===== src/rtl/cpu_pkg.sv =====
// Shared branch-control definitions: funct3 codes and redirect FSM states.
// Imported by branch_cond_eval and branch_redirect_ctrl.
package cpu_pkg;

  localparam logic [2:0] F3_BEQ  = 3'b000;
  localparam logic [2:0] F3_BNE  = 3'b001;
  localparam logic [2:0] F3_BLT  = 3'b100;
  localparam logic [2:0] F3_BGE  = 3'b101;
  localparam logic [2:0] F3_BLTU = 3'b110;
  localparam logic [2:0] F3_BGEU = 3'b111;

  typedef enum logic [1:0] {
    IDLE     = 2'd0,
    REDIRECT = 2'd1,
    HOLD     = 2'd2
  } br_state_e;

endpackage


===== src/rtl/branch_cond_eval.sv =====
// Combinational branch condition from funct3 and ALU flags (Z/N/C/V).
// Ports: funct3, four flags in; cond (taken), illegal (funct3 010/011) out.
module branch_cond_eval
  import cpu_pkg::*;
(
  input  logic [2:0] funct3,
  input  logic       zero_flag,
  input  logic       sign_flag,
  input  logic       carry_flag,
  input  logic       overf_flag,
  output logic       cond,
  output logic       illegal
);

  always_comb begin
    cond    = 1'b0;
    illegal = 1'b0;
    unique case (funct3)
      F3_BEQ:  cond = zero_flag;
      F3_BNE:  cond = ~zero_flag;
      F3_BLT:  cond = sign_flag ^ overf_flag;
      F3_BGE:  cond = ~(sign_flag ^ overf_flag);
      // C is the no-borrow flag of a-b, so C=1 means a >= b unsigned
      F3_BLTU: cond = ~carry_flag;
      F3_BGEU: cond = carry_flag;
      default: illegal = 1'b1;
    endcase
  end

endmodule


===== src/rtl/branch_redirect_ctrl.sv =====
// EX-stage redirect sequencer: PC select/target, pipeline flushes, stats.
// Ports: clk/rst, stall, EX branch info + ALU flags in; pc_src, pc_target,
// flush_*, illegal_br, busy, br_count, taken_count out.
module branch_redirect_ctrl
  import cpu_pkg::*;
#(
  parameter int XLEN        = 32,
  parameter int EXTRA_FLUSH = 0,
  parameter int CNT_W       = 16
) (
  input  logic             clk,
  input  logic             rst,
  input  logic             stall,
  input  logic             ex_valid,
  input  logic             ex_branch,
  input  logic             ex_jump,
  input  logic [2:0]       ex_funct3,
  input  logic             zero_flag,
  input  logic             sign_flag,
  input  logic             carry_flag,
  input  logic             overf_flag,
  input  logic [XLEN-1:0]  ex_target,
  input  logic             clr_stats,
  output logic             pc_src,
  output logic [XLEN-1:0]  pc_target,
  output logic             flush_if_id,
  output logic             flush_id_ex,
  output logic             flush_ex_mem,
  output logic             illegal_br,
  output logic             busy,
  output logic [CNT_W-1:0] br_count,
  output logic [CNT_W-1:0] taken_count
);

  localparam logic [3:0]       HOLD_INIT = 4'(EXTRA_FLUSH);
  localparam logic [CNT_W-1:0] CNT_MAX   = '1;
  localparam logic [CNT_W-1:0] CNT_ONE   = CNT_W'(1);

  br_state_e  state, state_nxt;
  logic [3:0] hold_cnt, hold_nxt;
  logic       cond, illegal, take, capture;

  branch_cond_eval u_cond (
    .funct3     (ex_funct3),
    .zero_flag  (zero_flag),
    .sign_flag  (sign_flag),
    .carry_flag (carry_flag),
    .overf_flag (overf_flag),
    .cond       (cond),
    .illegal    (illegal)
  );

  // EX instructions seen outside IDLE are squashed
  assign capture = (state == IDLE) & ex_valid & ~stall;
  assign take    = ex_jump | (ex_branch & cond);
  assign busy    = (state != IDLE);

  always_comb begin
    state_nxt    = state;
    hold_nxt     = hold_cnt;
    pc_src       = 1'b0;
    flush_if_id  = 1'b0;
    flush_id_ex  = 1'b0;
    flush_ex_mem = 1'b0;
    unique case (state)
      IDLE: begin
        if (capture && take) state_nxt = REDIRECT;
      end
      REDIRECT: begin
        pc_src       = 1'b1;
        flush_if_id  = 1'b1;
        flush_id_ex  = 1'b1;
        flush_ex_mem = 1'b1;
        if (!stall) begin
          if (EXTRA_FLUSH == 0) begin
            state_nxt = IDLE;
          end else begin
            state_nxt = HOLD;
            hold_nxt  = HOLD_INIT;
          end
        end
      end
      HOLD: begin
        flush_if_id = 1'b1;
        if (!stall) begin
          hold_nxt = hold_cnt - 4'd1;
          if (hold_cnt == 4'd1) state_nxt = IDLE;
        end
      end
      default: state_nxt = IDLE;
    endcase
  end

  always_ff @(posedge clk or posedge rst) begin
    if (rst) begin
      state      <= IDLE;
      hold_cnt   <= 4'd0;
      pc_target  <= '0;
      illegal_br <= 1'b0;
    end else begin
      state      <= state_nxt;
      hold_cnt   <= hold_nxt;
      illegal_br <= capture & ex_branch & ~ex_jump & illegal;
      if (capture && take) pc_target <= ex_target;
    end
  end

  always_ff @(posedge clk or posedge rst) begin
    if (rst) begin
      br_count    <= '0;
      taken_count <= '0;
    end else if (clr_stats) begin
      br_count    <= '0;
      taken_count <= '0;
    end else if (capture) begin
      if (ex_branch && br_count != CNT_MAX)
        br_count <= br_count + CNT_ONE;
      if (take && taken_count != CNT_MAX)
        taken_count <= taken_count + CNT_ONE;
    end
  end

endmodule


===== config.mk =====
export PLATFORM = asap7
export DESIGN_NAME = branch_redirect_ctrl
export DESIGN_NICKNAME = d
export VERILOG_FILES = /design/src/rtl/cpu_pkg.sv /design/src/rtl/branch_cond_eval.sv /design/src/rtl/branch_redirect_ctrl.sv
export SDC_FILE = /design/constraint.sdc
export NUM_CORES = 1
export LEC_CHECK = 0
export ABC_AREA = 1
export CAP_MARGIN = 15
export CORE_UTILIZATION = 35
export CORNER = BC
export CTS_CLUSTER_SIZE = 14
export DETAILED_ROUTE_END_ITERATION = 7
export DONT_BUFFER_PORTS = 1
export PLACE_DENSITY = 0.53
export SLEW_MARGIN = 25
export SYNTH_ARGS = -nofsm -noshare
export SYNTH_HDL_FRONTEND = slang
export SYNTH_HIERARCHICAL = 1
export SYNTH_MINIMUM_KEEP_SIZE = 0
export SYNTH_SLANG_ARGS = --single-unit

===== constraint.sdc =====
# times in ps, capacitances in fF
create_clock -name clk -period 180 [get_ports clk]
set_input_delay 9 -clock clk [delete_from_list [all_inputs] [get_ports clk]]
set_output_delay 9 -clock clk [all_outputs]
set_load 5 [all_outputs]

== Yosys cells after proc, flatten, opt, wreduce, memory -nomap -nowiden ==
Cells that the tools add are included.

* Bitwise operators: 13
* Equality and inequality tests: 14
* Muxes and demuxes: 15
* Div/mod/pow operators: 0
* Add/subtract/negate cells: 3
* Magnitude comparators: 0
* Reductions and logical operators: 15
* $mul: 0
* Shifts and indexed selects: 0

{| class="wikitable"
|+ Operator list
! operator !! number
|-
| $mux 16 || 6
|-
| $add 16x1->16 const B || 2
|-
| $ne 16x16->1 const B || 2
|-
| $eq 3x3->1 const B || 4
|-
| $mux 2 || 4
|-
| $reduce_bool 2->1 || 4
|-
| $and 1x1->1 || 6
|-
| $ne 2x2->1 const B || 3
|-
| $pmux 1 s6 || 1
|-
| $pmux 2 s3 || 1
|-
| $reduce_and 2->1 || 3
|-
| $reduce_or 6->1 || 1
|-
| $not 1->1 || 5
|-
| $eq 4x1->1 const B || 1
|-
| $reduce_and 4->1 || 1
|-
| $sub 4x1->4 const B || 1
|-
| $eq 3x1->1 const B || 1
|-
| $logic_and 1x1->1 || 3
|-
| $logic_not 3->1 || 1
|-
| $mux 1 || 3
|-
| $eq 2x1->1 const B || 1
|-
| $eq 2x2->1 const B || 1
|-
| $logic_not 2->1 || 1
|-
| $ne 2x1->1 const B || 1
|-
| other kinds (3) || 3
|}

* Latch bits: 0
* Output and inout port bits: 70
* Register bits after elaboration: 71
* ROM bits: 0
* Memories: 0
* RAM bits: 0
* Input port bits: 46

== Logic depth before layout (Yosys ltp) ==
Gate-level depths: netlist of the first run.

* Word-level depth: 9
* Mapped depth: 14
* Mapped depth without buffers: 13

== Cells and area by module ==
The synthesis of the first run kept the hierarchy.

{| class="wikitable"
|+ By module, submodules not included
! module !! times used !! sequential area each (um^2) !! area an instance (um^2) !! cells each
|-
| branch_redirect_ctrl || 1 || 25.019 || 60.070 || 461
|-
| branch_cond_eval || 1 || 0.000 || 1.837 || 20
|}

== Worst setup path before layout of the first run ==
Ideal clock, no wire load.

* Path type: register -> register
* From: register taken_count[1]
* To: register taken_count[1]
* Slack: -15.2 ps
* Arrival time: 179.7 ps
* Cell stages (with the launch flop): 8
* Setup time: 15.5 ps
* Cell sequence: DFFASRHQNx1 -> NOR2x2 -> NAND2x2 -> NOR2x2 -> NAND3x2 -> AOI21x1 -> INVx5 -> OAI21x1

* Word-level cells in the longest chain between the ends: 4
* Elaborated cells on any way between the ends: 8
* Those cells by class: add/sub (1); eq/ne (1); mux (3); reduce/logical (3)

{| class="wikitable"
|+ RTL lines
! element !! line !! RTL
|-
| start: declaration || branch_redirect_ctrl.sv:32 || <nowiki>output logic [CNT_W-1:0] taken_count</nowiki>
|-
| start signal: assignment || branch_redirect_ctrl.sv:119 || <nowiki>taken_count <= taken_count + CNT_ONE;</nowiki>
|-
| $add 16x1->16 or $ne 16x16->1 (tied branches) || branch_redirect_ctrl.sv:119, branch_redirect_ctrl.sv:118 ||
|-
| $mux 16 or $logic_and 1x1->1 (tied branches) || branch_redirect_ctrl.sv:118 || <nowiki>if (take && taken_count != CNT_MAX)</nowiki>
|-
| $mux 16 or $reduce_bool 2->1 (tied branches) || - ||
|-
| $mux 16 or $reduce_and 2->1 (tied branches) || - ||
|}

Parallel ways exist; a longest one is shown, timed or not. The select of a mux whose other input is x is not followed.
A chain may end at the register's enable or synchronous reset.

== Worst setup path after layout of the first run ==
* From: register state[0]
* To: register pc_target[20]

* Word-level cells in the longest chain between the ends: 4

{| class="wikitable"
|+ RTL lines
! element !! line !! RTL
|-
| start: declaration || branch_redirect_ctrl.sv:39 || <nowiki>br_state_e state, state_nxt;</nowiki>
|-
| start signal: assignment || branch_redirect_ctrl.sv:101 || <nowiki>state <= state_nxt;</nowiki>
|-
| $logic_not 2->1 || branch_redirect_ctrl.sv:54 || <nowiki>assign capture = (state == IDLE) & ex_valid & ~stall;</nowiki>
|-
| $and 1x1->1 (2 in a row) || branch_redirect_ctrl.sv:54 ||
|-
| $logic_and 1x1->1 || branch_redirect_ctrl.sv:104 || <nowiki>if (capture && take) pc_target <= ex_target;</nowiki>
|-
| end signal: assignment || branch_redirect_ctrl.sv:104 ||
|-
| end: declaration || branch_redirect_ctrl.sv:25 || <nowiki>output logic [XLEN-1:0] pc_target,</nowiki>
|}

Every way passes these cells.

==> results.cfg, run 1 <==
[power]
p_leak_nw = 43.9
ir_worst_vdd_mv = 4.83
clockPowerShare_pct = 27.3
finalPower_mw = 1.54
powerDensity_nw_per_um2 = 18500
pwr-share-comb_pct = 36.8
internal_power_mw = 0.905
swShare_pct = 41.1
p_seq_share_pct = 35.9
switchingPower_mw = 0.631

[placement]
hpwl_mm = 1.02
gp_congestion = 0.577
portBuffers = 0
placedCellCount = 685

[routing]
routed_wl_mm = 1.45
vias = 4848
final_antenna_net_count = 0
wl_per_cell_um = 1.76
vias_per_cell = 5.90
initialDrtViolationCount = 103
dr.pass1.iters = 4
drc = 0

[setup_path]
cp_data_required_time_ps = 213
rr_worst_depth = 5
reg2reg_to = pc_target[20]$_DFFE_PP0P_
cp.depth = 5
rrSetupSlack_ps = 4
worstSetupEndpointType = flip-flop
start_kind = flip-flop
cp_slowest_cell = DFFASRHQNx1
critPathMostFrequentCell = AND3x1
path_cells = AND3x1, BUFx4f, AND3x1, BUFx2, AO21x1
arrival_ps = 209
critPathMaxFanout = 32
slowest_delay_ps = 44
worstSetupPathType = flip-flop to flip-flop
rr_startpoint = state[0]$_DFFE_PP0P_
path_buf_inv = 2
path_delay_family = simple AND/OR/NAND/NOR gates

[logic_synthesis]
yosys_warnings = 33
synth_cell_types = 27
synth.area.top_cells = DFFASRHQNx1 40%, NOR2x1 8.9%, NAND2x1 7.1%
ys_seq_area_share_pct = 40.4
syn_inst = 481
yosys.area.top_type_share_pct = 40.4
synth_seq_cells = 66
syn_area_per_cell_um2 = 0.129
synth_area_um2 = 61.9
yosys.area.top_type = DFFASRHQNx1

[timing]
holdWs_ps = -43.1
tightest_slew_ps = 90.2
rsz0062_at_grt = yes
finalHoldViolations = 27
fin_crit_ps = 176
setup_tns_ps = 0
period_share_pct = 97.7
relSlewSlack_pct = 71.8
maxSlewViolCount = 0
fmax_ghz = 5.69
fin_worst_skew_ps = 2.99
setup_viol = 0

[floorplanning]
ios = 116
initial_utilization_pct = 36.1
die_x_um = 15.3
row_count = 48
core_um2 = 171
die_h_um = 15.3
dieArea_um2 = 234

[cts]
clock_sinks = 66
ctsHoldBuffers = 112
cts_tree = done
insertion_delay_ps = 47
clk_pin_slew_ps = 17
clock-root-buffer = BUFx4
htreeDepth = 3
cts_buffer_depth = 2
cts_buffers = 9

[layout]
multi_input_area_um2 = 31.5
area_growth_pct = 34.4
final.fill_count = 890
n_antenna_cell = 0
nets = 766
final_cells = 821
drive_gt1_share_pct = 34.8
regArea_um2 = 25.0

[min_path]
hold_depth = 1
hp-class = input port to flip-flop
min_to = br_count[10]$_DFFE_PP0P_
min-delay-start = clr_stats

[grt]
grt_overflow = 0
grt_pass1_vias = 4634
grt_usage_pct = 7.80
grt_max_degree = 36
grt_pass1_wl_mm = 2.31

[outcome]
violations = negative hold slack
status = finished, violations left

[job]
cap_violations = 0
==> layout by cell type (no fill, tap or decap), drive strengths merged <==
cell         n
TIEHI       66
AND4         1
AND3        41
NOR3        10
OA21         1
OAI21       20
XOR2        10
XNOR2        1
DFFASRHQN   66
NAND2       53
INV         97
AOI21       30
NOR2        68
AO21        37
AND2        12
NAND3       14
BUF        197
OR2          1
==> power groups by stage <==
stage,sequential [mW],clock [mW],combinational (mW)
6_report,0.551,0.419,0.565
5_1_grt,0.554,0.447,0.591
4_1_cts,0.550,0.433,0.564
3_5_place_dp,0.562,0,0.513
3_3_place_gp,0.561,0,0.512
2_1_floorplan,0.572,0,0.425
==> sequential cells by signal (all words and copies together) (netlist names) <==
register / count
br_count: 16
illegal_br: 1
pc_target: 32
state: 1
taken_count: 16
==> cell families after synthesis <==
kind of cell	synth area share [%]
compound gates	14.8
xor+xnor	2.85
buf+inv	9.68
flops	40.4
other cells	0.0707
simple gates	32.2
==> area by class of cell <==
type | instances | share of cell area [%]
inverter | 92 | 5.03
tap | 96 | 3.36
tie | 66 | 3.47
sequential | 66 | 30.1
timing repair buffer | 186 | 18.1
clock inverter | 5 | 0.526
clock buffer | 11 | 1.59
multi-input combinational | 299 | 37.9
==> stage by stage <==
stage	hold slack [ps]	util [%]	setup slack (ps)	area, um^2
finish	-43.1	48.5	4.11	83.2
global route	-47.2	48.5	-1.72	83.2
CTS	-48.2	47.9	0.698	82.1
detailed placement	5.71	42.1	2.43	72.1
global placement	5.52	42.1	4.74	72.1
floorplan	11.3	-	-15.0	65.2
==> synth_stat cells <==
| master | instances |
|---|---|
| BUFx2 | 18 |
| NAND3x1 | 13 |
| INVx2 | 1 |
| NOR2x2 | 5 |
| INVx5 | 1 |
| NOR2x1 | 63 |
| AOI21x1 | 30 |
| AND4x1 | 1 |
| NAND2x2 | 3 |
| DFFASRHQNx1 | 66 |
| BUFx3 | 3 |
| OR2x2 | 1 |
| OA21x2 | 1 |
| XOR2x2 | 10 |
| OAI21x1 | 20 |
| AND2x2 | 11 |
| BUFx6f | 2 |
| AND2x4 | 1 |
| AND3x1 | 41 |
| INVx3 | 1 |
| NAND2x1 | 50 |
| AO21x1 | 37 |
| XNOR2x2 | 1 |
| NOR3x1 | 10 |
| TIEHIx1 | 1 |
| INVx1 | 89 |
| NAND3x2 | 1 |
==> how the worst max path moves through the flow <==
stage	startpoint	endpoint
floorplan	taken_count[1]$_DFFE_PP0P_	taken_count[1]$_DFFE_PP0P_
global placement	state[0]$_DFFE_PP0P_	br_count[14]$_DFFE_PP0P_
detailed placement	state[0]$_DFFE_PP0P_	br_count[14]$_DFFE_PP0P_
CTS	state[0]$_DFFE_PP0P_	br_count[11]$_DFFE_PP0P_
global route	br_count[1]$_DFFE_PP0P_	br_count[9]$_DFFE_PP0P_
finish	state[0]$_DFFE_PP0P_	pc_target[20]$_DFFE_PP0P_
==> per-layer routing <==
metal | up-vias | global-route usage (%) | routed length [um]
M3 | 294 | 14.7 | 649
M4 | 59 | 2.87 | 171
M5 | 0 | 2.97 | 69
M7 | - | 0 | 0
M6 | 0 | 0 | 0
M2 | 2601 | 17.8 | 558
M1 | 1894 | - | -
==> what timing repair did <==
action,4_1_cts,5_1_grt
gates resized for setup,0,7
setup buffers,0,8
endpoints found under the hold margin,131,27
setup endpoints to repair,0,51
(Power assumes the default switching activity.)
==> inputs of run 2 (changes only) <==
--- a/config.mk
+++ b/config.mk
@@ -7,12 +7,12 @@
 export LEC_CHECK = 0
 export ABC_AREA = 1
 export CAP_MARGIN = 15
-export CORE_UTILIZATION = 35
+export CORE_UTILIZATION = 57
 export CORNER = BC
 export CTS_CLUSTER_SIZE = 14
 export DETAILED_ROUTE_END_ITERATION = 7
 export DONT_BUFFER_PORTS = 1
-export PLACE_DENSITY = 0.53
+export PLACE_DENSITY = 0.78
 export SLEW_MARGIN = 25
 export SYNTH_ARGS = -nofsm -noshare
 export SYNTH_HDL_FRONTEND = slang
==> results.cfg, run 2 (synthesis gave the netlist of run 1 again) <==
[outcome]
status = finished, violations left
violations = negative hold slack, negative setup slack

[layout]
area_growth_pct = 34.2
final.fill_count = 471
largestRegisters = pc_target: 32 flops, br_count: 16 flops, taken_count: 16 flops
n_antenna_cell = 0
nets = 768
final_cell_mix = 125 x BUFx2, 85 x INVx1, 66 x DFFASRHQNx1, 66 x TIEHIx1, 61 x NOR2x1
final_cells = 803
final_common_cell = BUFx2
multi_input_area_um2 = 31.5
regArea_um2 = 25.0
drive_gt1_share_pct = 35.1
largest_reg_flops = 32
top_register = pc_target

[cts]
insertion_delay_ps = 47
ctsHoldBuffers = 116
cts_buffer_depth = 2
clk_pin_slew_ps = 28
clock_sinks = 66
cts_tree = done
clock-root-buffer = BUFx2
htreeDepth = 3
cts_buffers = 9

[grt]
grt_pass1_wl_mm = 2.40
grt_usage_pct = 12.4
grt_max_degree = 40
grt_pass1_vias = 4874
grt_overflow = 0

[power]
finalPower_mw = 1.54
clockPowerShare_pct = 27.2
ir_worst_vdd_mv = 10.0
powerDensity_nw_per_um2 = 18500
switchingPower_mw = 0.642
p_seq_share_pct = 36.0
pwr-share-comb_pct = 36.9
p_leak_nw = 44.7
internal_power_mw = 0.893
swShare_pct = 41.8

[timing]
tightest_slew_ps = 84.8
finalHoldViolations = 27
fin_ws_ps = -1.84
fin_crit_ps = 182
setup_viol = 7
fmax_ghz = 5.50
rsz0062_at_grt = yes
period_share_pct = 101
relSlewSlack_pct = 73.5
fin_worst_skew_ps = 4.11
maxSlewViolCount = 0
holdWs_ps = -42.0

[routing]
dr.pass1.iters = 3
final_antenna_net_count = 0
initialDrtViolationCount = 71
routed_wl_mm = 1.55
drc = 0
wl_per_cell_um = 1.93
vias = 5075
vias_per_cell = 6.32

[placement]
placedCellCount = 659
gp_congestion = 0.542
hpwl_um = 945
portBuffers = 0

[floorplanning]
ios = 116
core_um2 = 106
die_h_um = 12.4
initial_utilization_pct = 58.2
dieArea_um2 = 154
die_x_um = 12.4
row_count = 38

[setup_path]
arrival_ps = 216
worstSetupPathType = flip-flop to flip-flop
cp_data_required_time_ps = 214
critPathMaxFanout = 6
start_kind = flip-flop
worstSetupEndpointType = flip-flop

[min_path]
hp-class = input port to flip-flop

[job]
cap_violations = 0
-- run 2: through the flow --
step	area [um^2]	setup slack [ps]	util, %	setup TNS, ps
CTS	81.7	0.413	76.8	0
floorplan	65.2	-15.0	-	-270
detailed placement	71.3	3.30	67.0	0
global placement	71.3	5.49	67.0	0
finish	83.1	-1.84	78.1	-6.04
global route	83.1	-6.53	78.1	-79.9
-- run 2: path summary, 6_finish.rpt --
check	slack [ps]	depth (start not counted)	from	to
min in group asynchronous	2	5	rst	br_count[12]$_DFFE_PP0P_
min reg2reg	53	2	taken_count[5]$_DFFE_PP0P_	taken_count[5]$_DFFE_PP0P_
max reg2reg	-2	7	br_count[1]$_DFFE_PP0P_	br_count[7]$_DFFE_PP0P_
min	-42	1	clr_stats	br_count[10]$_DFFE_PP0P_
max in group asynchronous	143	5	rst	pc_target[17]$_DFFE_PP0P_
max	-2	7	br_count[1]$_DFFE_PP0P_	br_count[7]$_DFFE_PP0P_
-- run 2: per-layer routing --
layer | track usage, % | vias to the layer above | wire length (um)
M2 | 25.7 | 2662 | 487
M6 | 0 | 0 | 0
M1 | - | 1899 | -
M4 | 4.87 | 71 | 223
M3 | 26.4 | 443 | 772
M5 | 3.78 | 0 | 63
M7 | 0 | - | 0
-- run 2: cell type report --
cell class / count / area share (%)
Timing Repair Buffer: 188 / 18.6
Inverter: 92 / 5.09
Clock inverter: 4 / 0.439
Clock buffer: 12 / 1.63
Tap cell: 76 / 2.67
Sequential cell: 66 / 30.1
Multi-Input combinational cell: 299 / 37.9
Tie cell: 66 / 3.48
-- run 2: timing repair --
action | CTS | global route
hold endpoints to repair | 88 | 27
pin swaps | 2 | 19
gates cloned | 0 | 1
endpoints found under the setup margin | 4 | 57
resized for setup | 1 | 11
setup buffers | 3 | 8
-- run 2: worst max-delay path, cell delays in order, from the launching register on --
cell         delay, ps
DFFASRHQNx1         52
NOR2x2              15
NAND2x2             19
NOR3x1              16
AOI21x1             23
BUFx6f              21
NAND3x1              8
NAND2x1             10
-- run 2: power by group through the flow --
stage / Clock [mW] / Combinational [mW] / Sequential, mW
after floorplan: 0 / 0.425 / 0.572
after global placement: 0 / 0.494 / 0.561
after detailed placement: 0 / 0.497 / 0.562
after CTS: 0.419 / 0.550 / 0.549
after global routing: 0.437 / 0.585 / 0.556
final: 0.417 / 0.566 / 0.552
==> inputs of run 3 (changes only) <==
--- a/config.mk
+++ b/config.mk
@@ -7,12 +7,12 @@
 export LEC_CHECK = 0
 export ABC_AREA = 1
 export CAP_MARGIN = 15
-export CORE_UTILIZATION = 57
+export CORE_UTILIZATION = 30
 export CORNER = BC
 export CTS_CLUSTER_SIZE = 14
 export DETAILED_ROUTE_END_ITERATION = 7
 export DONT_BUFFER_PORTS = 1
-export PLACE_DENSITY = 0.78
+export PLACE_DENSITY = 0.48
 export SLEW_MARGIN = 25
 export SYNTH_ARGS = -nofsm -noshare
 export SYNTH_HDL_FRONTEND = slang
==> constraint.sdc (replaced) <==
# times in ps, capacitances in fF
create_clock -name clk -period 150 [get_ports clk]
set_input_delay 7.5 -clock clk [delete_from_list [all_inputs] [get_ports clk]]
set_output_delay 7.5 -clock clk [all_outputs]
set_load 5 [all_outputs]
==> results.cfg, run 3 (synthesis gave the netlist of run 1 again) <==
[layout]
final.fill_count = 1049
largestRegisters = pc_target: 32 flops, br_count: 16 flops, taken_count: 16 flops
largest_reg_flops = 32
n_antenna_cell = 0
area_growth_pct = 55.5
final_cells = 914
final_common_cell = BUFx2
final_cell_mix = 117 x BUFx2, 98 x BUFx3, 66 x DFFASRHQNx1, 66 x TIEHIx1, 56 x INVx1
drive_gt1_share_pct = 47.4
nets = 851
top_register = pc_target

[outcome]
violations = negative hold slack, negative setup slack
status = finished, violations left

[timing]
setup_viol = 42
tightest_slew_ps = 60.6
holdWs_ps = -46.8
rsz0062_at_grt = yes
finalHoldViolations = 27
relSlewSlack_pct = 81.1
period_share_pct = 118
fmax_ghz = 5.66
fin_worst_skew_ps = 4.38
maxSlewViolCount = 0
fin_crit_ps = 177
fin_ws_ps = -26.8

[routing]
routed_wl_mm = 1.70
wl_per_cell_um = 1.86
initialDrtViolationCount = 67
vias = 5389
drc = 0
vias_per_cell = 5.90
dr.pass1.iters = 3
final_antenna_net_count = 0

[setup_path]
critPathMaxFanout = 5
arrival_ps = 210
worstSetupPathType = flip-flop to flip-flop
start_kind = flip-flop
cp_data_required_time_ps = 183
worstSetupEndpointType = flip-flop

[cts]
insertion_delay_ps = 49
cts_buffers = 9
clock_sinks = 66
htreeDepth = 3
clk_pin_slew_ps = 20
cts_tree = done
cts_buffer_depth = 2
clock-root-buffer = BUFx4
ctsHoldBuffers = 116

[grt]
grt_pass1_vias = 5104
grt_overflow = 0
grt_pass1_wl_mm = 2.59
grt_max_degree = 39
grt_usage_pct = 7.59

[power]
p_leak_nw = 60.3
finalPower_mw = 1.96
ir_worst_vdd_mv = 6.70
powerDensity_nw_per_um2 = 20300

[floorplanning]
die_h_um = 16.4
dieArea_um2 = 268
ios = 116
core_um2 = 201
initial_utilization_pct = 30.8
row_count = 52
die_x_um = 16.4

[job]
cap_violations = 0

[placement]
gp_congestion = 0.523
placedCellCount = 736
hpwl_mm = 1.10
portBuffers = 0

[min_path]
hp-class = input port to flip-flop
[run 3: stage by stage]
stage	setup TNS, ps	utilization, %	hold slack, ps	instance area [um^2]	setup slack [ps]
global placement	-1014	38.1	5.29	76.6	-23.5
detailed placement	-1057	38.1	5.45	76.6	-25.4
finish	-747	47.9	-46.8	96.2	-26.8
floorplan	-1301	-	9.82	65.6	-45.0
CTS	-651	45.5	-48.4	91.4	-25.2
global route	-1091	47.9	-50.6	96.2	-32.8
[run 3: per-layer routing]
layer	track usage [%]	wire length, um	up-vias
M1	-	-	2060
M2	17.0	641	2960
M3	15.3	836	309
M4	2.39	167	60
M5	2.28	52	0
M6	0	0	0
M7	0	0	-
[run 3: critical path: stages, from the launching register on]
cell and delay, ps:
DFFASRHQNx1 47, NOR2x1 18, NAND2x2 20, NOR2x2 15, BUFx6f 17, AND2x2 16
NOR2x1 10, OAI21x1 8, NOR2x1 9
[run 3: repair_timing]
action                     4_1_cts  5_1_grt
pin swaps                       29       37
hold endpoints to repair       132       27
setup buffers                   25       22
setup endpoints to repair       90       93
gates cloned                     0        4
gates resized for setup         95       78
[run 3: layout make-up]
class | count | area, um^2 | share of cell area (%)
Clock buffer | 10 | 0.991 | 1.03
Clock inverter | 6 | 0.496 | 0.515
Inverter | 92 | 5.10 | 5.30
Multi-Input combinational cell | 299 | 33.1 | 34.3
Sequential cell | 66 | 25.0 | 26.0
Tap cell | 104 | 3.03 | 3.15
Tie cell | 66 | 2.89 | 3.00
Timing Repair Buffer | 271 | 25.7 | 26.7
[run 3: final timing paths]
check | startpoint | end | slack [ps] | cells after the start
min reg2reg | state[0]$_DFFE_PP0P_ | state[0]$_DFFE_PP0P_ | 56 | 2
max reg2reg | br_count[3]$_DFFE_PP0P_ | br_count[9]$_DFFE_PP0P_ | -27 | 8
max | br_count[3]$_DFFE_PP0P_ | br_count[9]$_DFFE_PP0P_ | -27 | 8
min in group asynchronous | rst | pc_target[31]$_DFFE_PP0P_ | 4 | 5
min | clr_stats | br_count[3]$_DFFE_PP0P_ | -47 | 1
max in group asynchronous | rst | pc_target[9]$_DFFE_PP0P_ | 123 | 5
[run 3: power by group]
part	internal, mW	total (mW)	switching, mW
Combinational	0.340	0.841	0.501
Clock	0.176	0.455	0.279
Sequential	0.616	0.661	0.0452
Total	1.13	1.96	0.825
